Note: the PDK is modified. The flow below ran on ASAP7 with modified .lib files, in which the cells' delays, pin capacitances and power were randomly rescaled. The results are therefore not those of the original ASAP7. The other PDK files (.lef, .gds, wire RC) are unchanged.

File: src/rtl/stream_output_layer_pkg.sv
// Shared types and sizing helpers for the streaming output layer.
// Optional argmax classifier is enabled by defining OUTPUT_LAYER_ARGMAX_EN.
package stream_output_layer_pkg;

  typedef enum logic [1:0] {
    ST_LOAD   = 2'd0,
    ST_FINISH = 2'd1,
    ST_SCAN   = 2'd2,
    ST_HOLD   = 2'd3
  } state_t;

  // Wide enough that NUM_INPUTS full-scale products can never wrap.
  function automatic int acc_w(input int width, input int n_in);
    return 2 * width + $clog2(n_in + 1);
  endfunction

  function automatic int cfg_aw(input int n_out, input int n_in);
    return (n_out * (n_in + 1) > 1) ? $clog2(n_out * (n_in + 1)) : 1;
  endfunction

  function automatic int cls_w(input int n_out);
    return (n_out > 1) ? $clog2(n_out) : 1;
  endfunction

  function automatic logic signed [63:0] saturate(input logic signed [63:0] v, input int width);
    logic signed [63:0] hi;
    logic signed [63:0] lo;
    hi = (64'sd1 <<< (width - 1)) - 64'sd1;
    lo = -(64'sd1 <<< (width - 1));
    if (v > hi)      return hi;
    else if (v < lo) return lo;
    else             return v;
  endfunction

endpackage

File: src/rtl/ol_mac_channel.sv
// One output channel: weight/bias row, full-precision accumulator and the
// bias-add / arithmetic shift / saturate stage feeding its result register.
module ol_mac_channel
  import stream_output_layer_pkg::*;
#(
  parameter int NUM_INPUTS = 4,
  parameter int WIDTH      = 8,
  parameter int FRAC_BITS  = 3,
  localparam int ACC_W = acc_w(WIDTH, NUM_INPUTS),
  localparam int IDX_W = (NUM_INPUTS > 1) ? $clog2(NUM_INPUTS) : 1
) (
  input  logic                    clk_i,
  input  logic                    rst_i,
  input  logic                    w_we_i,
  input  logic [IDX_W-1:0]        w_idx_i,
  input  logic                    b_we_i,
  input  logic [WIDTH-1:0]        wdata_i,
  input  logic                    mac_en_i,
  input  logic [IDX_W-1:0]        sel_i,
  input  logic signed [WIDTH-1:0] act_i,
  input  logic                    clr_i,
  input  logic                    fin_i,
  output logic signed [WIDTH-1:0] value_o,
  output logic                    ovf_o
);

  logic signed [WIDTH-1:0]   w_q [NUM_INPUTS];
  logic signed [WIDTH-1:0]   b_q;
  logic signed [ACC_W-1:0]   acc_q, acc_d;
  logic signed [2*WIDTH-1:0] prod;
  logic signed [ACC_W:0]     sum;
  logic signed [ACC_W:0]     shifted;
  logic signed [63:0]        ext;
  logic signed [63:0]        sat;
  logic                      clamp;

  always_comb begin
    prod  = w_q[sel_i] * act_i;
    acc_d = acc_q;
    if (clr_i)         acc_d = '0;
    else if (mac_en_i) acc_d = acc_q + ACC_W'(prod);
    // Bias is aligned to the product's 2*FRAC_BITS scale before the shift back.
    sum     = (ACC_W+1)'(acc_q) + ((ACC_W+1)'(b_q) <<< FRAC_BITS);
    shifted = sum >>> FRAC_BITS;
    ext     = 64'(shifted);
    sat     = saturate(ext, WIDTH);
    clamp   = (sat != ext);
  end

  always_ff @(posedge clk_i or posedge rst_i) begin
    if (rst_i) begin
      for (int i = 0; i < NUM_INPUTS; i++) w_q[i] <= '0;
      b_q     <= '0;
      acc_q   <= '0;
      value_o <= '0;
      ovf_o   <= 1'b0;
    end else begin
      if (w_we_i) w_q[w_idx_i] <= wdata_i;
      if (b_we_i) b_q <= wdata_i;
      acc_q <= acc_d;
      if (fin_i) begin
        value_o <= sat[WIDTH-1:0];
        ovf_o   <= clamp;
      end
    end
  end

endmodule

File: src/rtl/stream_output_layer.sv
// Streaming fully-connected output layer: FSM, input counter, config decode.
// Define OUTPUT_LAYER_ARGMAX_EN to add the SCAN state and CLASS_OUT port.
module stream_output_layer
  import stream_output_layer_pkg::*;
#(
  parameter int NUM_INPUTS  = 4,
  parameter int NUM_OUTPUTS = 2,
  parameter int WIDTH       = 8,
  parameter int FRAC_BITS   = 3,
  localparam int CFG_AW = cfg_aw(NUM_OUTPUTS, NUM_INPUTS),
  localparam int CLS_W  = cls_w(NUM_OUTPUTS)
) (
  input  logic                                CLK,
  input  logic                                RST,
  input  logic                                CFG_WE,
  input  logic [CFG_AW-1:0]                   CFG_ADDR,
  input  logic [WIDTH-1:0]                    CFG_WDATA,
  output logic                                CFG_ERR,
  output logic                                READY,
  input  logic signed [WIDTH-1:0]             VALUE_IN,
  input  logic                                VALID_IN,
  output logic signed [NUM_OUTPUTS*WIDTH-1:0] VALUES_OUT,
  output logic                                VALID_OUT,
  input  logic                                OUT_READY,
  output logic [NUM_OUTPUTS-1:0]              OVERFLOW
`ifdef OUTPUT_LAYER_ARGMAX_EN
  ,
  output logic [CLS_W-1:0]                    CLASS_OUT
`endif
);

  localparam int IDX_W   = (NUM_INPUTS > 1) ? $clog2(NUM_INPUTS) : 1;
  localparam int N_W     = NUM_OUTPUTS * NUM_INPUTS;
  localparam int N_REGS  = NUM_OUTPUTS * (NUM_INPUTS + 1);

  state_t           state_q, state_d;
  logic [IDX_W-1:0] cnt_q, cnt_d;
  logic             err_q;
  logic             accept, cfg_ok, fin, clr;

  assign READY     = (state_q == ST_LOAD);
  assign VALID_OUT = (state_q == ST_HOLD);
  assign CFG_ERR   = err_q;
  assign accept    = READY && VALID_IN;
  // Weights are only writable between inferences, never mid-accumulation.
  assign cfg_ok    = CFG_WE && (state_q == ST_LOAD) && (cnt_q == '0) && (int'(CFG_ADDR) < N_REGS);

  for (genvar o = 0; o < NUM_OUTPUTS; o++) begin : g_ch
    logic             w_we, b_we;
    logic [IDX_W-1:0] w_idx;

    always_comb begin
      w_we  = cfg_ok && (int'(CFG_ADDR) >= o * NUM_INPUTS) && (int'(CFG_ADDR) < (o + 1) * NUM_INPUTS);
      b_we  = cfg_ok && (int'(CFG_ADDR) == N_W + o);
      w_idx = IDX_W'(int'(CFG_ADDR) - o * NUM_INPUTS);
    end

    ol_mac_channel #(
      .NUM_INPUTS (NUM_INPUTS),
      .WIDTH      (WIDTH),
      .FRAC_BITS  (FRAC_BITS)
    ) u_ch (
      .clk_i    (CLK),
      .rst_i    (RST),
      .w_we_i   (w_we),
      .w_idx_i  (w_idx),
      .b_we_i   (b_we),
      .wdata_i  (CFG_WDATA),
      .mac_en_i (accept),
      .sel_i    (cnt_q),
      .act_i    (VALUE_IN),
      .clr_i    (clr),
      .fin_i    (fin),
      .value_o  (VALUES_OUT[o*WIDTH +: WIDTH]),
      .ovf_o    (OVERFLOW[o])
    );
  end

`ifdef OUTPUT_LAYER_ARGMAX_EN
  logic [CLS_W-1:0]        scan_q, cls_q;
  logic signed [WIDTH-1:0] max_q, cur, cur_max;
  logic                    scan_done;

  always_comb begin
    cur       = VALUES_OUT[int'(scan_q)*WIDTH +: WIDTH];
    // First comparison seeds the running max with channel 0.
    cur_max   = (scan_q == CLS_W'(1)) ? VALUES_OUT[WIDTH-1:0] : max_q;
    scan_done = (scan_q == CLS_W'(NUM_OUTPUTS - 1));
  end

  always_ff @(posedge CLK or posedge RST) begin
    if (RST) begin
      scan_q <= CLS_W'(1);
      cls_q  <= '0;
      max_q  <= '0;
    end else if (state_q == ST_SCAN) begin
      if (cur > cur_max) begin
        max_q <= cur;
        cls_q <= scan_q;
      end else begin
        max_q <= cur_max;
        if (scan_q == CLS_W'(1)) cls_q <= '0;
      end
      scan_q <= scan_q + CLS_W'(1);
    end else begin
      scan_q <= CLS_W'(1);
    end
  end

  assign CLASS_OUT = cls_q;
`endif

  always_comb begin
    state_d = state_q;
    cnt_d   = cnt_q;
    fin     = 1'b0;
    clr     = 1'b0;
    case (state_q)
      ST_LOAD: begin
        if (accept) begin
          if (cnt_q == IDX_W'(NUM_INPUTS - 1)) begin
            cnt_d   = '0;
            state_d = ST_FINISH;
          end else begin
            cnt_d = cnt_q + IDX_W'(1);
          end
        end
      end
      ST_FINISH: begin
        fin     = 1'b1;
`ifdef OUTPUT_LAYER_ARGMAX_EN
        state_d = (NUM_OUTPUTS > 1) ? ST_SCAN : ST_HOLD;
`else
        state_d = ST_HOLD;
`endif
      end
`ifdef OUTPUT_LAYER_ARGMAX_EN
      ST_SCAN: if (scan_done) state_d = ST_HOLD;
`endif
      ST_HOLD: begin
        if (OUT_READY) begin
          clr     = 1'b1;
          state_d = ST_LOAD;
        end
      end
      default: state_d = ST_LOAD;
    endcase
  end

  always_ff @(posedge CLK or posedge RST) begin
    if (RST) begin
      state_q <= ST_LOAD;
      cnt_q   <= '0;
      err_q   <= 1'b0;
    end else begin
      state_q <= state_d;
      cnt_q   <= cnt_d;
      err_q   <= CFG_WE && !cfg_ok;
    end
  end

endmodule

File: config.mk
export PLATFORM = asap7
export DESIGN_NAME = stream_output_layer
export DESIGN_NICKNAME = d
export VERILOG_FILES = /design/src/rtl/stream_output_layer_pkg.sv /design/src/rtl/ol_mac_channel.sv /design/src/rtl/stream_output_layer.sv
export SDC_FILE = /design/constraint.sdc
export NUM_CORES = 1
export LEC_CHECK = 0
export ABC_AREA = 1
export BC_NLDM_LIB_FILES = /design/modified/asap7sc7p5t_AO_RVT_FF_nldm_211120.lib /design/modified/asap7sc7p5t_INVBUF_RVT_FF_nldm_220122.lib /design/modified/asap7sc7p5t_OA_RVT_FF_nldm_211120.lib /design/modified/asap7sc7p5t_SIMPLE_RVT_FF_nldm_211120.lib /design/modified/asap7sc7p5t_SEQ_RVT_FF_nldm_220123.lib
export BUFFER_PORTS_ARGS = -buffer_cell BUFx2_ASAP7_75t_R
export CORE_MARGIN = 1.2
export CORE_UTILIZATION = 60
export CORNER = BC
export DETAILED_ROUTE_END_ITERATION = 10
export GPL_TIMING_DRIVEN = 0
export PLACE_DENSITY_LB_ADDON = 0.1
export SYNTH_ARGS = -nofsm -noshare
export SYNTH_HDL_FRONTEND = slang
export SYNTH_SLANG_ARGS = --single-unit
export TNS_END_PERCENT = 30
File: constraint.sdc
# times in ps, capacitances in fF
create_clock -name CLK -period 480 [get_ports CLK]
set_input_delay 48 -clock CLK [delete_from_list [all_inputs] [get_ports CLK]]
set_output_delay 48 -clock CLK [all_outputs]
set_load 1 [all_outputs]
File: asap7_excerpts/config.mk
# Excerpt of asap7/config.mk
# The design's config.mk overrides what is set with ?=.
export DONT_USE_CELLS          = *x1p*_ASAP7* *xp*_ASAP7*
export DONT_USE_CELLS          += SDF* ICG*
export PLACE_DENSITY ?= 0.60
export MIN_ROUTING_LAYER       ?= M2
export MIN_CLK_ROUTING_LAYER   ?= M4
export MAX_ROUTING_LAYER       ?= M7
File: asap7_excerpts/tech.lef
# Excerpt of asap7/lef/asap7_tech_1x_201209.lef
LAYER M2
  TYPE ROUTING ;
  DIRECTION HORIZONTAL ;
  WIDTH 0.018 ;
  PITCH 0.045 0.036 ;
END M2
LAYER M3
  TYPE ROUTING ;
  DIRECTION VERTICAL ;
  PITCH 0.036 ;
  WIDTH 0.018 ;
END M3
LAYER M4
  TYPE ROUTING ;
  DIRECTION HORIZONTAL ;
  PITCH 0.048 ;
  WIDTH 0.024 ;
END M4
LAYER M5
  TYPE ROUTING ;
  DIRECTION VERTICAL ;
  PITCH 0.048 ;
  WIDTH 0.024 ;
END M5
LAYER M6
  TYPE ROUTING ;
  DIRECTION HORIZONTAL ;
  PITCH 0.064 ;
  WIDTH 0.032 ;
END M6
LAYER M7
  TYPE ROUTING ;
  DIRECTION VERTICAL ;
  PITCH 0.064 ;
  WIDTH 0.032 ;
  TYPE ROUTING ;
  DIRECTION VERTICAL ;
END M7
# Excerpt of asap7/lef/asap7sc7p5t_28_R_1x_220121a.lef
SITE asap7sc7p5t
  CLASS CORE ;
  SIZE 0.054 BY 0.270 ;
END asap7sc7p5t
File: asap7_excerpts/setRC.tcl
# Excerpt of asap7/setRC.tcl
# kohm/um and fF/um, for estimates until the routed wires are extracted.
set_layer_rc -layer M2 -resistance 4.62311E-02 -capacitance 1.84542E-01
set_layer_rc -layer M3 -resistance 3.63251E-02 -capacitance 1.53955E-01
set_layer_rc -layer M4 -resistance 2.03083E-02 -capacitance 1.89434E-01
set_layer_rc -layer M5 -resistance 1.93005E-02 -capacitance 1.71593E-01
set_layer_rc -layer M6 -resistance 1.18619E-02 -capacitance 1.76146E-01
set_layer_rc -layer M7 -resistance 1.25311E-02 -capacitance 1.47030E-01
set_wire_rc -signal -resistance 3.23151E-02 -capacitance 1.73323E-01
set_wire_rc -clock -resistance 5.13971E-02 -capacitance 1.44549E-01
File: asap7_excerpts/modified/cells.lib
/* Modified .lib (not the original ASAP7 values) */
/* Excerpt of the modified library that the flow read. It holds, for a selection of cell families,
   the type with the most total area after synthesis (run 1). Some cells of the worst setup path
   after synthesis (run 1) are included. Delay tables are given for some arcs of that path, cut to
   the rows and columns near its slews and loads. Where several tables fit an arc's edges, the
   slowest sets its delay; tables that set no delay on this path are left out. Further tables are
   examples, with their first few index points only. Units and nominal conditions, the same in each
   file, are given once. Other cells, attributes and tables are omitted. */
/* /design/modified/asap7sc7p5t_AO_RVT_FF_nldm_211120.lib (modified) */
library (asap7sc7p5t_AO_RVT_FF_nldm_211120) {
  delay_model : table_lookup;
  capacitive_load_unit (1,ff);
  leakage_power_unit : "1pW";
  time_unit : "1ps";
  voltage_unit : "1V";
  nom_voltage : 0.77;
  lu_table_template (delay_template_7x7_x1) {
    variable_1 : input_net_transition;
    variable_2 : total_output_net_capacitance;
  }
  cell (AO21x1_ASAP7_75t_R) {
    area : 0.08748;
    leakage_power () {
      value : 107.44;
    }
    pin (Y) {
      direction : output;
      function : "(A1 * A2) + (B)";
    }
    pin (A1) {
      direction : input;
      capacitance : 0.75021;
      rise_capacitance : 0.75021;
      fall_capacitance : 0.740032;
    }
    pin (A2) {
      direction : input;
      capacitance : 0.767349;
      rise_capacitance : 0.767349;
      fall_capacitance : 0.767141;
    }
    pin (B) {
      direction : input;
      capacitance : 0.7677;
      rise_capacitance : 0.75845;
      fall_capacitance : 0.7677;
    }
  }
  cell (AO32x1_ASAP7_75t_R) {
    area : 0.11664;
    pin (Y) {
      direction : output;
      function : "(A1 * A2 * A3) + (B1 * B2)";
      timing () {
        related_pin : "B2";
        timing_sense : positive_unate;
        timing_type : combinational;
        when : "(A1 * A2 * !A3 * B1)";
        cell_rise (delay_template_7x7_x1) {
          index_1 ("5, 10");
          index_2 ("1.44, 2.88");
          values ( \
            "11.0776, 13.7255", \
            "11.6041, 14.2501" \
          );
        }
      }
    }
    pin (A1) {
      direction : input;
      capacitance : 0.672679;
      rise_capacitance : 0.66675;
      fall_capacitance : 0.672679;
    }
    pin (A2) {
      direction : input;
      capacitance : 0.568382;
      rise_capacitance : 0.568382;
      fall_capacitance : 0.564329;
    }
    pin (A3) {
      direction : input;
      capacitance : 0.626112;
      rise_capacitance : 0.626112;
      fall_capacitance : 0.621737;
    }
    pin (B1) {
      direction : input;
      capacitance : 0.58795;
      rise_capacitance : 0.587042;
      fall_capacitance : 0.58795;
    }
    pin (B2) {
      direction : input;
      capacitance : 0.536138;
      rise_capacitance : 0.536138;
      fall_capacitance : 0.529926;
    }
  }
}
/* /design/modified/asap7sc7p5t_INVBUF_RVT_FF_nldm_220122.lib (modified) */
library (asap7sc7p5t_INVBUF_RVT_FF_nldm_211120) {
  lu_table_template (delay_template_7x7_x1) {
    variable_1 : input_net_transition;
    variable_2 : total_output_net_capacitance;
  }
  power_lut_template (power_template_7x7_x1) {
    variable_1 : input_transition_time;
    variable_2 : total_output_net_capacitance;
  }
  cell (BUFx2_ASAP7_75t_R) {
    area : 0.0729;
    leakage_power () {
      value : 196.572;
    }
    pin (Y) {
      direction : output;
      function : "A";
      timing () {
        related_pin : "A";
        timing_sense : positive_unate;
        timing_type : combinational;
        cell_fall (delay_template_7x7_x1) {
          index_1 ("5, 10, 20, 40");
          index_2 ("1.44, 2.88, 5.76, 11.52");
          values ( \
            "10.3142, 12.0162, 14.9542, 20.2995", \
            "11.5754, 13.2787, 16.1941, 21.5378", \
            "13.9821, 15.6921, 18.6096, 23.9208", \
            "17.6431, 19.4527, 22.4697, 27.8507" \
          );
        }
      }
    }
    pin (A) {
      direction : input;
      capacitance : 0.594353;
      rise_capacitance : 0.594353;
      fall_capacitance : 0.594007;
    }
  }
  cell (INVx1_ASAP7_75t_R) {
    area : 0.04374;
    leakage_power () {
      value : 48.9243;
    }
    pin (Y) {
      direction : output;
      function : "!A";
      timing () {
        related_pin : "A";
        timing_sense : negative_unate;
        timing_type : combinational;
        cell_rise (delay_template_7x7_x1) {
          index_1 ("10, 20, 40");
          index_2 ("1.44, 2.88, 5.76");
          values ( \
            "5.17572, 7.42704, 11.9108", \
            "6.81721, 9.48384, 13.97", \
            "9.07786, 12.65, 18.0591" \
          );
        }
      }
      internal_power () {
        related_pin : "A";
        rise_power (power_template_7x7_x1) {
          index_1 ("5, 10, 20");
          index_2 ("0.72, 1.44");
          values ( \
            "0.099913, 0.102901", \
            "0.096199, 0.0979974", \
            "0.0974963, 0.098199" \
          );
        }
      }
    }
    pin (A) {
      direction : input;
      capacitance : 0.608507;
      rise_capacitance : 0.608473;
      fall_capacitance : 0.608507;
    }
  }
}
/* /design/modified/asap7sc7p5t_OA_RVT_FF_nldm_211120.lib (modified) */
library (asap7sc7p5t_OA_RVT_FF_nldm_211120) {
  lu_table_template (delay_template_7x7_x1) {
    variable_1 : input_net_transition;
    variable_2 : total_output_net_capacitance;
  }
  cell (OAI21x1_ASAP7_75t_R) {
    area : 0.11664;
    leakage_power () {
      value : 159.34;
    }
    pin (Y) {
      direction : output;
      function : "(!A1 * !A2) + (!B)";
      timing () {
        related_pin : "A2";
        timing_sense : negative_unate;
        timing_type : combinational;
        cell_fall (delay_template_7x7_x1) {
          index_1 ("5, 10, 20");
          index_2 ("1.44, 2.88, 5.76");
          values ( \
            "4.72768, 6.53213, 10.1004", \
            "5.34619, 7.16019, 10.7441", \
            "6.2956, 8.28698, 12.0026" \
          );
        }
      }
    }
    pin (A1) {
      direction : input;
      capacitance : 1.27639;
      rise_capacitance : 1.27639;
      fall_capacitance : 1.26167;
    }
    pin (A2) {
      direction : input;
      capacitance : 1.11129;
      rise_capacitance : 1.10994;
      fall_capacitance : 1.11129;
    }
    pin (B) {
      direction : input;
      capacitance : 1.42026;
      rise_capacitance : 1.41962;
      fall_capacitance : 1.42026;
    }
  }
}
/* /design/modified/asap7sc7p5t_SIMPLE_RVT_FF_nldm_211120.lib (modified) */
library (asap7sc7p5t_SIMPLE_RVT_FF_nldm_250407) {
  lu_table_template (delay_template_7x7) {
    variable_1 : input_net_transition;
    variable_2 : total_output_net_capacitance;
  }
  power_lut_template (power_template_7x7) {
    variable_1 : input_transition_time;
    variable_2 : total_output_net_capacitance;
  }
  cell (AND2x2_ASAP7_75t_R) {
    area : 0.08748;
    cell_leakage_power : 136.17;
    leakage_power () {
      value : 136.17;
    }
    pin (Y) {
      direction : output;
      function : "(A * B)";
      timing () {
        related_pin : "A";
        timing_sense : positive_unate;
        timing_type : combinational;
        cell_fall (delay_template_7x7) {
          index_1 ("5, 10, 20");
          index_2 ("1.44, 2.88, 5.76");
          values ( \
            "8.42967, 9.71571, 11.9018", \
            "9.39919, 10.6853, 12.874", \
            "11.2949, 12.5817, 14.7727" \
          );
        }
      }
    }
    pin (A) {
      direction : input;
      capacitance : 0.497664;
      rise_capacitance : 0.497664;
      fall_capacitance : 0.487728;
    }
    pin (B) {
      direction : input;
      capacitance : 0.50777;
      rise_capacitance : 0.507002;
      fall_capacitance : 0.50777;
    }
  }
  cell (FAx1_ASAP7_75t_R) {
    area : 0.20412;
    cell_leakage_power : 170.153;
    leakage_power () {
      value : 170.153;
    }
    pin (CON) {
      direction : output;
      function : "(!A * !B) + (!A * !CI) + (!B * !CI)";
      internal_power () {
        related_pin : "CI";
        rise_power (power_template_7x7) {
          index_1 ("5, 10, 20");
          index_2 ("0.72, 1.44");
          values ( \
            "0.360829, 0.363315", \
            "0.355519, 0.359416", \
            "0.347164, 0.352848" \
          );
        }
      }
    }
    pin (SN) {
      direction : output;
      function : "(A * B * !CI) + (A * !B * CI) + (!A * B * CI) + (!A * !B * !CI)";
      timing () {
        related_pin : "A";
        timing_sense : non_unate;
        timing_type : combinational;
        cell_fall (delay_template_7x7) {
          index_1 ("5, 10, 20");
          index_2 ("0.72, 1.44");
          values ( \
            "18.028, 24.0914", \
            "18.916, 25.0038", \
            "20.4625, 26.6117" \
          );
        }
      }
    }
    pin (A) {
      direction : input;
      capacitance : 1.96155;
      rise_capacitance : 1.96155;
      fall_capacitance : 1.95974;
    }
    pin (B) {
      direction : input;
      capacitance : 2.1523;
      rise_capacitance : 2.14916;
      fall_capacitance : 2.1523;
    }
    pin (CI) {
      direction : input;
      capacitance : 1.58524;
      rise_capacitance : 1.58308;
      fall_capacitance : 1.58524;
    }
  }
  cell (NAND2x1_ASAP7_75t_R) {
    area : 0.08748;
    cell_leakage_power : 136.553;
    leakage_power () {
      value : 136.553;
    }
    pin (Y) {
      direction : output;
      function : "(!A) + (!B)";
    }
    pin (A) {
      direction : input;
      capacitance : 1.2732;
      rise_capacitance : 1.2732;
      fall_capacitance : 1.23347;
    }
    pin (B) {
      direction : input;
      capacitance : 1.27505;
      rise_capacitance : 1.27315;
      fall_capacitance : 1.27505;
    }
  }
  cell (NAND3x1_ASAP7_75t_R) {
    area : 0.16038;
    pin (Y) {
      direction : output;
      function : "(!A) + (!B) + (!C)";
      timing () {
        related_pin : "A";
        timing_sense : negative_unate;
        timing_type : combinational;
        cell_fall (delay_template_7x7) {
          index_1 ("10, 20, 40");
          index_2 ("1.44, 2.88");
          values ( \
            "4.46107, 6.04255", \
            "5.44331, 7.45195", \
            "6.59459, 9.25004" \
          );
        }
      }
    }
    pin (A) {
      direction : input;
      capacitance : 1.6764;
      rise_capacitance : 1.6712;
      fall_capacitance : 1.6764;
    }
    pin (B) {
      direction : input;
      capacitance : 1.63071;
      rise_capacitance : 1.63071;
      fall_capacitance : 1.57775;
    }
    pin (C) {
      direction : input;
      capacitance : 1.57342;
      rise_capacitance : 1.57342;
      fall_capacitance : 1.51478;
    }
  }
  cell (NOR2x1_ASAP7_75t_R) {
    area : 0.08748;
    cell_leakage_power : 47.2491;
    leakage_power () {
      value : 47.2491;
    }
    pin (Y) {
      direction : output;
      function : "(!A * !B)";
    }
    pin (A) {
      direction : input;
      capacitance : 1.20928;
      rise_capacitance : 1.16855;
      fall_capacitance : 1.20928;
    }
    pin (B) {
      direction : input;
      capacitance : 1.22565;
      rise_capacitance : 1.22565;
      fall_capacitance : 1.22348;
    }
  }
  cell (NOR2x2_ASAP7_75t_R) {
    area : 0.1458;
    pin (Y) {
      direction : output;
      function : "(!A * !B)";
      timing () {
        related_pin : "A";
        timing_sense : negative_unate;
        timing_type : combinational;
        cell_fall (delay_template_7x7) {
          index_1 ("20, 40");
          index_2 ("5.76, 11.52");
          values ( \
            "10.9771, 15.4346", \
            "14.1877, 19.4939" \
          );
        }
      }
    }
    pin (A) {
      direction : input;
      capacitance : 2.34022;
      rise_capacitance : 2.26305;
      fall_capacitance : 2.34022;
    }
    pin (B) {
      direction : input;
      capacitance : 2.4715;
      rise_capacitance : 2.4715;
      fall_capacitance : 2.46682;
    }
  }
  cell (OR2x2_ASAP7_75t_R) {
    area : 0.08748;
    cell_leakage_power : 115.343;
    leakage_power () {
      value : 115.343;
    }
    pin (Y) {
      direction : output;
      function : "(A) + (B)";
      timing () {
        related_pin : "A";
        timing_sense : positive_unate;
        timing_type : combinational;
        cell_rise (delay_template_7x7) {
          index_1 ("20, 40");
          index_2 ("1.44, 2.88");
          values ( \
            "18.0345, 20.2896", \
            "22.1264, 24.4261" \
          );
        }
      }
    }
    pin (A) {
      direction : input;
      capacitance : 0.591343;
      rise_capacitance : 0.578356;
      fall_capacitance : 0.591343;
    }
    pin (B) {
      direction : input;
      capacitance : 0.589203;
      rise_capacitance : 0.589203;
      fall_capacitance : 0.588615;
    }
  }
  cell (TIEHIx1_ASAP7_75t_R) {
    area : 0.04374;
    cell_leakage_power : 1.53078;
    leakage_power () {
      value : 1.53078;
    }
    pin (H) {
      direction : output;
      function : "1";
    }
  }
  cell (XOR2x2_ASAP7_75t_R) {
    area : 0.16038;
    cell_leakage_power : 309.131;
    leakage_power () {
      value : 309.131;
    }
    pin (Y) {
      direction : output;
      function : "(A * !B) + (!A * B)";
      timing () {
        related_pin : "A";
        timing_sense : non_unate;
        timing_type : combinational;
        cell_rise (delay_template_7x7) {
          index_1 ("5, 10");
          index_2 ("1.44, 2.88");
          values ( \
            "16.4296, 18.2684", \
            "17.4733, 19.315" \
          );
        }
      }
    }
    pin (A) {
      direction : input;
      capacitance : 0.965951;
      rise_capacitance : 0.891157;
      fall_capacitance : 0.965951;
    }
    pin (B) {
      direction : input;
      capacitance : 1.04929;
      rise_capacitance : 1.04929;
      fall_capacitance : 1.04294;
    }
  }
}
/* /design/modified/asap7sc7p5t_SEQ_RVT_FF_nldm_220123.lib (modified) */
library (asap7sc7p5t_SEQ_RVT_FF_nldm_220123) {
  lu_table_template (delay_template_7x7) {
    variable_1 : input_net_transition;
    variable_2 : total_output_net_capacitance;
  }
  power_lut_template (passive_power_template_7x1) {
    variable_1 : input_transition_time;
  }
  cell (DFFASRHQNx1_ASAP7_75t_R) {
    area : 0.37908;
    leakage_power () {
      value : 388.969;
    }
    pin (QN) {
      direction : output;
      function : "IQN";
      timing () {
        related_pin : "CLK";
        timing_sense : non_unate;
        timing_type : rising_edge;
        cell_rise (delay_template_7x7) {
          index_1 ("5, 10");
          index_2 ("2.88, 5.76, 11.52");
          values ( \
            "29.1724, 35.2695, 45.6412", \
            "30.135, 36.2309, 46.6259" \
          );
        }
      }
    }
    pin (CLK) {
      direction : input;
      capacitance : 0.679255;
      rise_capacitance : 0.679255;
      fall_capacitance : 0.678993;
      internal_power () {
        when : "(!D * !RESETN * !SETN * !QN)";
        rise_power (passive_power_template_7x1) {
          index_1 ("5, 10, 20");
          values ( \
            "0.28098, 0.276914, 0.272976" \
          );
        }
      }
    }
    pin (D) {
      direction : input;
      capacitance : 0.841629;
      rise_capacitance : 0.841629;
      fall_capacitance : 0.83769;
    }
    pin (RESETN) {
      direction : input;
      capacitance : 1.08393;
      rise_capacitance : 1.08393;
      fall_capacitance : 1.08041;
    }
    pin (SETN) {
      direction : input;
      capacitance : 1.57202;
      rise_capacitance : 1.56885;
      fall_capacitance : 1.57202;
    }
    ff (IQN,IQNN) {
      clear : "!SETN";
      clocked_on : "CLK";
      next_state : "!D";
      preset : "!RESETN";
    }
  }
}
(results with the modified .lib)
=== Yosys cells after proc, flatten, opt, wreduce, memory -nomap -nowiden ===
Index checks and enable logic that the tools add are counted.

* Word-level logic and storage cells: 99
* Bits in registers: 141
* Output and inout port bits: 21

* Mux-type cells: 28
* Order comparisons: 13
* $mul: 2
* Add/sub/neg operators: 6
* Reductions and logical operators: 18
* Eq/ne operators: 10
* Bitwise logic cells: 3

{| class="wikitable"
|+ Operators with widths
! cell !! count
|-
| two-way mux 64 bit || 4
|-
| inequality test 64 x 17 -> 1 bit || 2
|-
| two-way mux 19 bit || 4
|-
| bitwise mux 32 bit || 2
|-
| two-way mux 8 bit || 6
|-
| adder 19 x 11 -> 20 bit || 2
|-
| adder 19 x 16 -> 19 bit || 2
|-
| > comparator 17 x 8 -> 1 bit, second input constant || 2
|-
| less-than comparator 17 x 8 -> 1 bit, second input constant || 2
|-
| binary-select mux 8 bit (select 2 bit) || 2
|-
| demux 8 bit (select 2 bit) || 2
|-
| multiplier 8 x 8 -> 16 bit || 2
|-
| logical AND 1 bit || 12
|-
| greater-or-equal comparator 3 bit, second input constant || 3
|-
| NOT 2 -> 3 bit || 3
|-
| equality test 4 bit, second input constant || 2
|-
| less-than comparator 4 bit, second input constant || 2
|-
| two-way mux 2 bit || 4
|-
| less-than comparator 3 x 1 -> 1 bit, second input constant || 2
|-
| inequality test 2 x 1 -> 1 bit, second input constant || 3
|-
| case mux 2 bit (3 select lines) || 1
|-
| equality test 2 bit, second input constant || 2
|-
| greater-or-equal comparator 4 x 3 -> 1 bit, second input constant || 1
|-
| zero test 2 bit || 2
|-
| 9 further kinds || 11
|}

=== Depth between registers and ports, before layout ===
Gate-level depths: netlist (run 1).

* Depth in word-level cells: 8
* Depth in mapped cells: 34
* Gate-level depth less buffers: 33

=== Hierarchy ===
A second synthesis (run 1) with hierarchy kept.

* Cells, all modules: 1845
* Area, all modules: 221.426 µm²

{| class="wikitable"
|+ Modules (own cells, without submodules)
! module !! area an instance (µm²) !! cells an instance !! times used !! sequential area each (µm²)
|-
| ol_mac_channel (g_ch[1].u_ch) || 108.942 || 903 || 1 || 25.777
|-
| ol_mac_channel (g_ch[0].u_ch) || 106.915 || 895 || 1 || 25.777
|-
| stream_output_layer || 5.570 || 47 || 1 || 1.895
|}

=== Least setup slack after synthesis (run 1) ===
No wires, ideal clock.

* Path kind: reg-to-reg
* From: register cnt_q[1]
* To: register g_ch[0].u_ch.acc_q[18]
* Cell stages (with the launch flop): 26
* Path buffers: 2
* Data required time: 470.7 ps
* Arrival: 364.4 ps
* Slack: 106.3 ps
* Path through: DFFASRHQNx1 -> NOR2x2 -> BUFx2 -> AO22x1 -> AO221x1 -> BUFx2 -> AND2x2 -> XOR2x2 -> AO32x1 -> FAx1 -> INVx1 -> FAx1 -> INVx1 -> FAx1 -> FAx1 -> FAx1 -> OR2x2 -> NAND3x1 -> NAND3x1 -> AO21x1 -> OAI21x1 -> NAND2x1 -> AND2x2 -> AOI21x1 -> AND2x2 -> OAI21x1

* Longest elaborated chain between the ends: 8

{| class="wikitable"
|+ RTL lines
! item !! RTL line !! text
|-
| from (decl) || stream_output_layer.sv:37 || <nowiki>logic [IDX_W-1:0] cnt_q, cnt_d;</nowiki>
|-
| from (signal assigned) || stream_output_layer.sv:157 || <nowiki>cnt_q <= cnt_d;</nowiki>
|-
| NOT 2 -> 3 bit (not written as such) || ol_mac_channel.sv:38 || <nowiki>prod = w_q[sel_i] * act_i;</nowiki>
|-
| binary-select mux 8 bit (select 2 bit) || ol_mac_channel.sv:38 ||
|-
| two-way mux 8 bit (not written as such) (2 in a row) || ol_mac_channel.sv:38 ||
|-
| multiplier 8 x 8 -> 16 bit || ol_mac_channel.sv:38 ||
|-
| adder 19 x 16 -> 19 bit || ol_mac_channel.sv:41 || <nowiki>else if (mac_en_i) acc_d = acc_q + ACC_W'(prod);</nowiki>
|-
| two-way mux 19 bit || ol_mac_channel.sv:41 ||
|-
| two-way mux 19 bit || ol_mac_channel.sv:40 || <nowiki>if (clr_i) acc_d = '0;</nowiki>
|-
| to (signal assigned) || ol_mac_channel.sv:54 || <nowiki>acc_q <= '0;</nowiki>
|-
| to (signal assigned) || ol_mac_channel.sv:60 || <nowiki>acc_q <= acc_d;</nowiki>
|-
| to (decl) || ol_mac_channel.sv:29 || <nowiki>logic signed [ACC_W-1:0] acc_q, acc_d;</nowiki>
|}

Every way passes these cells. The select of a mux whose other input is x is not followed.
A chain may end at the register's enable or synchronous reset.

=== Worst setup path after layout (run 1) ===
Same ends and word-level chain as after synthesis.

=== The excerpt's cells in the synthesized netlist (run 1) ===
{| class="wikitable"
|+ Cells by type
! cell !! count !! area (µm²)
|-
| DFFASRHQNx1 || 141 || 53.450
|-
| FAx1 || 157 || 32.047
|-
| INVx1 || 413 || 18.065
|-
| XOR2x2 || 89 || 14.274
|-
| NOR2x1 || 159 || 13.909
|-
| AO21x1 || 158 || 13.822
|-
| NAND2x1 || 154 || 13.472
|-
| AND2x2 || 66 || 5.774
|-
| AO32x1 || 36 || 4.199
|-
| BUFx2 || 54 || 3.937
|-
| OAI21x1 || 31 || 3.616
|-
| NAND3x1 || 22 || 3.528
|-
| OR2x2 || 12 || 1.050
|-
| NOR2x2 || 3 || 0.437
|-
| TIEHIx1 || 1 || 0.044
|-
| other types (26) || 240 || 28.737
|-
| all cells || 1736 || 210.360
|}

=== Cell delays on the worst setup path before layout (run 1) ===
No wires, ideal clock.

* Path kind: reg-to-reg
* Launch clock arrival: 0.0 ps

{| class="wikitable"
|+ Arc by arc
! cell !! arc !! edges !! slew at the input (ps) !! output load (fF) !! cell delay (ps)
|-
| DFFASRHQNx1 || CLK->QN || rise->rise || 0.0 || 7.44 || 37.3
|-
| NOR2x2 || A->Y || rise->fall || 33.6 || 8.23 || 15.3
|-
| BUFx2 || A->Y || fall->fall || 19.2 || 5.56 || 18.2
|-
| AO22x1 || A1->Y || fall->fall || 13.1 || 0.65 || 11.4
|-
| AO221x1 || C->Y || fall->fall || 4.5 || 0.59 || 11.6
|-
| BUFx2 || A->Y || fall->fall || 4.7 || 7.00 || 16.0
|-
| AND2x2 || A->Y || fall->fall || 15.6 || 0.97 || 10.0
|-
| XOR2x2 || A->Y || fall->rise || 3.6 || 1.43 || 16.1
|-
| AO32x1 || B2->Y || rise->rise || 6.3 || 1.96 || 12.2
|-
| FAx1 || A->SN || rise->fall || 9.7 || 0.61 || 17.9
|-
| INVx1 || A->Y || fall->rise || 12.9 || 1.58 || 5.9
|-
| FAx1 || CI->SN || rise->fall || 7.6 || 0.61 || 17.1
|-
| [2 not listed] || -- || -- || -- || -- || --
|-
| FAx1 || CI->SN || fall->fall || 20.2 || 3.35 || 42.8
|-
| FAx1 || B->CON || fall->rise || 36.2 || 1.85 || 20.2
|-
| OR2x2 || A->Y || rise->rise || 27.2 || 2.24 || 20.8
|-
| NAND3x1 || A->Y || rise->fall || 10.2 || 2.42 || 5.6
|-
| NAND3x1 || A->Y || fall->rise || 9.0 || 1.38 || 5.6
|-
| AO21x1 || A1->Y || rise->rise || 9.9 || 2.61 || 10.7
|-
| OAI21x1 || A2->Y || rise->fall || 10.5 || 2.04 || 6.2
|-
| NAND2x1 || B->Y || fall->rise || 8.7 || 1.12 || 4.6
|-
| AND2x2 || A->Y || rise->rise || 6.3 || 1.48 || 8.5
|-
| AOI21x1 || A1->Y || rise->fall || 4.9 || 1.60 || 4.6
|-
| AND2x2 || A->Y || fall->fall || 7.1 || 1.26 || 8.7
|-
| OAI21x1 || A1->Y || fall->rise || 3.9 || 0.84 || 4.7
|}

* Arrival: 364.4 ps
* Data required time: 470.7 ps
* Slack: 106.3 ps

(results with the modified .lib)
==> results of run 1 <==
==> critical path, stage by stage, from the launching register on <==
cell	delay [ps]
DFFASRHQNx1	40
NOR2x2	18
BUFx2	23
AO22x1	13
AO221x1	15
BUFx2	18
AND2x2	11
XOR2x2	16
AO32x1	13
FAx1	19
INVx1	6
FAx1	19
INVx1	7
FAx1	26
FAx1	45
FAx1	23
OR2x2	21
NAND3x1	6
NAND3x1	6
AO21x1	12
OAI21x1	7
NAND2x1	5
AND2x2	9
AOI21x1	5
AND2x2	9
OAI21x1	5
==> sequential cells by signal, summed over array words and instances, names as in the netlist <==
signal	cells
g_ch.u_ch.w_q	64
g_ch.u_ch.ovf_o	2
cnt_q	2
g_ch.u_ch.value_o	16
CFG_ERR	1
g_ch.u_ch.b_q	16
g_ch.u_ch.acc_q	38
state_q	2
==> placed cells by master, fill, tap and decap left out, types with 8 or more instances in the layout <==
| cell | n |
|---|---|
| AND3x1 | 51 |
| AO21x1 | 158 |
| AND2x4 | 9 |
| FAx1 | 157 |
| AND2x2 | 66 |
| INVx1 | 412 |
| AO32x1 | 36 |
| XOR2x2 | 89 |
| OAI21x1 | 31 |
| AOI21x1 | 47 |
| NAND2x1 | 154 |
| XNOR2x2 | 19 |
| TIEHIx1 | 141 |
| BUFx10 | 16 |
| NAND3x1 | 22 |
| AO22x1 | 20 |
| AOI22x1 | 8 |
| DFFASRHQNx1 | 141 |
| NAND2x2 | 9 |
| OR2x2 | 12 |
| OA21x2 | 25 |
| BUFx2 | 88 |
| NOR2x1 | 159 |
==> kinds of logic (layout without fill, tap and decap cells) <==
kind of cell	after synthesis	after routing	synth area share
and+or+nand+nor	497	497	0.222
DFF	141	141	0.254
AOI/OAI and AO/OA	346	346	0.172
buffers and inverters	475	543	0.108
adders and majority gates	161	161	0.155
other	1	141	0.000208
xor gates and xnor gates	115	115	0.0882
==> routing by layer <==
layer | share of wire | global-route usage
M2 | 0.33 | 0.274
M3 | 0.53 | 0.270
M4 | 0.11 | 0.0280
M5 | 0.020 | 0.0211
M6 | 0 | 0
M7 | 0 | 0
==> path summary, 6_finish.rpt <==
path	slack, ps	startpoint	cells after the start	end
worst min register to register	25	g_ch[1].u_ch.acc_q[6]	1	g_ch[1].u_ch.acc_q[6]
max in group asynchronous	325	RST	4	g_ch[0].u_ch.acc_q[8]
worst max-delay path	62	cnt_q[1]	25	g_ch[0].u_ch.acc_q[18]
worst max register to register	62	cnt_q[1]	25	g_ch[0].u_ch.acc_q[18]
worst min-delay path	5	CFG_WE	3	CFG_ERR
min in group asynchronous	15	RST	2	g_ch[0].u_ch.value_o[0]
==> final cells by class <==
| cell class | instances | area [sq um] | share of cell area |
|---|---|---|---|
| plain buffers | 58 | 4.34 | 0.0189 |
| clock buffers | 22 | 4.51 | 0.0196 |
| clock inverters | 10 | 2.25 | 0.00975 |
| inverters | 417 | 18.3 | 0.0796 |
| multi-input cells | 1119 | 134 | 0.583 |
| flip-flops and latches | 141 | 53.5 | 0.232 |
| well taps | 136 | 3.97 | 0.0172 |
| tie cells | 141 | 6.17 | 0.0268 |
| repair buffers | 36 | 3.12 | 0.0135 |
==> metrics by stage <==
step / cells / worst slack, ps / hold WS, ps / instance area, sq um
after global routing: 2080 / 49.3 / 1.48 / 230
after CTS: 2080 / 65.2 / 2.44 / 230
final: 2080 / 62.4 / 4.78 / 230
after global placement: 2046 / 74.3 / 24.7 / 223
after detailed placement: 2048 / 72.0 / 24.5 / 224
after floorplan: 1876 / 106 / 23.1 / 216
==> flow_summary.ini, run 1 <==
[timing]
fin_skew_ps = 5.95
finalHoldViolCount = 0
period_minus_slack_ps = 418
rsz0062_at_grt = no
tightest_slew_ps = 165
fmax_mhz = 2390
fin_crit_sh = 0.870
slew_headroom = 0.485
maxSlewViolCount = 0
setup_viol = 0
setup-tns-final_ps = 0

[setup_path]
worstPathMaxFanout = 10
worstPathArrival_ps = 457
required_ps = 519
cp-start-kind = flop
critical_path_class = reg -> reg
cp-end-kind = flop

[min_path]
hold_path_class = in -> reg

[routing]
drcViolationCount = 0
wl_m2_um = 1480
avgViaCountPerCell = 7.08
dr.pass1.iters = 5
ant_nets = 0
wl_m3_um = 2360
wl_um = 4430
dr_wl_m4_um = 499
via_count = 14700
first_iter_violations = 325
drt-wirelength-per-cell_um = 2.13

[clocking]
ctsHoldBuffers = 0
post-cts-setup-buffers = 0
clock_path_buffers = 2
clock_tree.root_cell = BUFx4
cts_buffers = 17
clk_pin_slew_ps = 12
insertion_delay_ps = 52
clock-sinks = 141
cts_resized = 0
cts_tree = done
ctsHtreeMaxLevel = 4

[synthesis]
yosysWarnings = 1
synthArstFlopShare = 1.00
ys_top_cells_by_count = INVx1, NOR2x1, AO21x1, FAx1, NAND2x1
synth_top_area_frac = 0.254
postSynthAreaPerCell_sq_um = 0.121
synth_area_leaders = DFFASRHQNx1, FAx1, INVx1
ys_ff_latch = 141
ys_seq_area_frac = 0.254
ys_types = 41
ys.flop_type = DFFASRHQNx1
synth_area_sq_um = 210
synthCells = 1736
yosysMostFrequentCell = INVx1
yosys.area.top_type = DFFASRHQNx1

[final_layout]
syn_to_final_growth_pct = 9.50
diodes = 0
finish.utilization = 0.673
drive_gt1_frac = 0.193
nFillCells = 1911
fin_nets = 2113

[floorplan]
core_area_sq_um = 342
die_w_um = 21.1
rows = 68
die_area_sq_um = 446
initial_utilization = 0.615
ios = 46
fp.dieH_um = 21.1

[outcome]
outcome = completed

[global_route]
grt_usage = 0.123
grt_pass1_wl_um = 7060
grt_max_degree = 54
gr-total-overflow = 0
grt_pass1_vias = 13700

[placement]
portBuffers = 34
dp_hpwl_um = 3590
place.gp.congestion = 0.623

[run]
drv_cap = 0
Power of run 1 is not shown: default switching activity piles up to over one toggle a cycle in this logic, so the estimate is an artifact.
==> inputs of run 2 (changes only) <==
--- a/config.mk
+++ b/config.mk
@@ -5,7 +5,6 @@
 export SDC_FILE = /design/constraint.sdc
 export NUM_CORES = 1
 export LEC_CHECK = 0
-export ABC_AREA = 1
 export BC_NLDM_LIB_FILES = /design/modified/asap7sc7p5t_AO_RVT_FF_nldm_211120.lib /design/modified/asap7sc7p5t_INVBUF_RVT_FF_nldm_220122.lib /design/modified/asap7sc7p5t_OA_RVT_FF_nldm_211120.lib /design/modified/asap7sc7p5t_SIMPLE_RVT_FF_nldm_211120.lib /design/modified/asap7sc7p5t_SEQ_RVT_FF_nldm_220123.lib
 export BUFFER_PORTS_ARGS = -buffer_cell BUFx2_ASAP7_75t_R
 export CORE_MARGIN = 1.2
(results with the modified .lib)
==> flow_summary.ini, run 2 <==
[outcome]
outcome = finished, violations left
violations = negative setup slack

[clocking]
cts_tree = done
ctsHtreeMaxLevel = 4
clock_tree.root_cell = BUFx4
cts_buffers = 17
clock_path_buffers = 2
clock-sinks = 141
insertion_delay_ps = 53
clk_pin_slew_ps = 12

[routing]
ant_nets = 0
first_iter_violations = 326
via_count = 14100
wl_um = 4030
drcViolationCount = 0
dr.pass1.iters = 4
avgViaCountPerCell = 7.15
drt-wirelength-per-cell_um = 2.04

[timing]
finalHoldViolCount = 0
slew_headroom = 0.736
setup_ws_ps = -9.23
fin_crit_sh = 1.02
setup_viol = 1
maxSlewViolCount = 0
setup-tns-final_ps = -9.23
fin_skew_ps = 6.85
period_minus_slack_ps = 489
tightest_slew_ps = 84.5
rsz0062_at_grt = yes
fmax_mhz = 2040

[synthesis]
synth_comb_area_leader = simple AND/OR/NAND/NOR gates
ys_types = 41
synth_compound_area_frac = 0.163
synth_top_area_frac = 0.255
synthCells = 1603
postSynthAreaPerCell_sq_um = 0.131
ys_top_cells_by_count = INVx1, NAND2x1, FAx1, DFFASRHQNx1, XNOR2x2
yosysMostFrequentCell = INVx1
yosys.area.top_type = DFFASRHQNx1
ys_seq_area_frac = 0.255
synth_area_sq_um = 209
ys_ff_latch = 141
yosys.area_share.adder = 0.179
synthArstFlopShare = 1.00
yosysWarnings = 1
synthXorXnorAreaFrac = 0.127
synth-simple-area-share = 0.186
synth_area_leaders = DFFASRHQNx1, FAx1, XNOR2x2
ys.flop_type = DFFASRHQNx1

[setup_path]
critPathMaxStageDelay_ps = 34
critical_path_class = reg -> reg
crit_path_top_delay_cell = OR4x1
cp-end-kind = flop
required_ps = 518
cp-start-kind = flop
worstPathMaxFanout = 8
worstPathArrival_ps = 527

[floorplan]
core_area_sq_um = 342
die_area_sq_um = 444
die_w_um = 21.1
fp.dieH_um = 21.1
rows = 68
initial_utilization = 0.612
ios = 46

[final_layout]
reg_top3 = g_ch.u_ch.w_q (64), g_ch.u_ch.acc_q (38)
syn_to_final_growth_pct = 11.6
fin_area_sq_um = 234
largest_reg_flops = 64
layout_commonest_cell = INVx1
top_register = g_ch.u_ch.w_q
fin_cells = 1973
layout_common_cells = INVx1, NAND2x1, FAx1, DFFASRHQNx1, TIEHIx1
fin_nets = 2006
drive_gt1_frac = 0.375
diodes = 0

[global_route]
grt_pass1_vias = 13200
grt_max_degree = 47
gr-total-overflow = 0
grt_usage = 0.116
grt_pass1_wl_um = 6620

[placement]
place_area_sq_um = 224
portBuffers = 37
place.gp.congestion = 0.581
dp_hpwl_um = 3210
dp.cells = 1919

[run]
drv_cap = 0

[min_path]
hold_path_class = in -> reg
-- run 2: cell types whose count changed in the layout (fill, tap and decap cells not counted), sizes merged, moves of 21 or more --
cell | previous run | this run
INV | 422 | 276
NOR2 | 162 | 33
AO21 | 161 | 54
XNOR2 | 22 | 129
OA21 | 25 | 101
BUF | 116 | 172
XOR2 | 93 | 37
OR2 | 12 | 57
MAJ | 4 | 42
AND3 | 52 | 17
AOI21 | 47 | 12
OA211 | 5 | 28
OR3 | 2 | 23
-- run 2: worst paths after layout --
kind                       slack (ps)  cells past startpoint              startpoint                endpoint
min reg2reg                        24                      1  g_ch[1].u_ch.acc_q[13]  g_ch[1].u_ch.acc_q[13]
min in group asynchronous          12                      2                     RST      g_ch[1].u_ch.ovf_o
max in group asynchronous         374                      4                     RST   g_ch[0].u_ch.acc_q[9]
max                                -9                     33                cnt_q[0]  g_ch[0].u_ch.acc_q[18]
min                                 6                      2                  CFG_WE                 CFG_ERR
max reg2reg                        -9                     33                cnt_q[0]  g_ch[0].u_ch.acc_q[18]
-- run 2: per-layer routing --
| layer | wire length, um | vias to the layer above | GRT usage |
|---|---|---|---|
| M1 | - | 5052 | - |
| M2 | 1470 | 8228 | 0.278 |
| M3 | 2130 | 779 | 0.243 |
| M4 | 371 | 53 | 0.0244 |
| M5 | 59 | 0 | 0.0181 |
| M6 | 0 | 0 | 0 |
| M7 | 0 | - | 0 |
-- run 2: cells by family (layout without fill, tap and decap cells) --
kind of cell	Yosys count	after routing
flops	141	141
other cells	1	141
simple gates	434	434
compound gates	298	298
buf+inv	364	458
fa+ha+maj	199	199
xor+xnor	166	166
-- run 2: area by class of cell --
type,count,area [sq um]
Clock buffer,18,3.51
Inverter,272,11.9
Fill cell,1843,108
Tie cell,141,6.17
Sequential cell,141,53.5
Clock inverter,14,3.92
Multi-Input combinational cell,1097,137
Timing Repair Buffer,67,6.02
Buffer,87,7.22
Tap cell,136,3.97
-- run 2: repair_timing --
item                                    4_1_cts  5_1_grt
endpoints found under the setup margin        3        3
gates cloned                                  0        0
hold buffers                                  0        0
setup buffers                                20        7
gates resized for setup                      15        3
pin swaps                                    22       24
hold endpoints to repair                      0        0
-- run 2: critical path, delay by kind of cell (launching register included) --
family	cells	cell delay [ps]
AO/OA/AOI/OAI	9	87
XOR/XNOR	5	72
adder cells (fa/ha/maj)	4	66
buffers and inverters	8	87
flip-flops	1	27
AND/OR/NAND/NOR	7	127
-- run 2: per-stage QoR --
stage / hold slack, ps / setup WS [ps] / utilization
6_report: 6.30 / -9.23 / 0.683
4_1_cts: 4.35 / -8.40 / 0.682
2_1_floorplan: 22.7 / -13.1 / -
3_5_place_dp: 23.6 / -52.7 / 0.655
3_3_place_gp: 23.3 / -51.6 / 0.652
5_1_grt: 3.10 / -23.9 / 0.683
Power of run 2 is left out for the same reason.
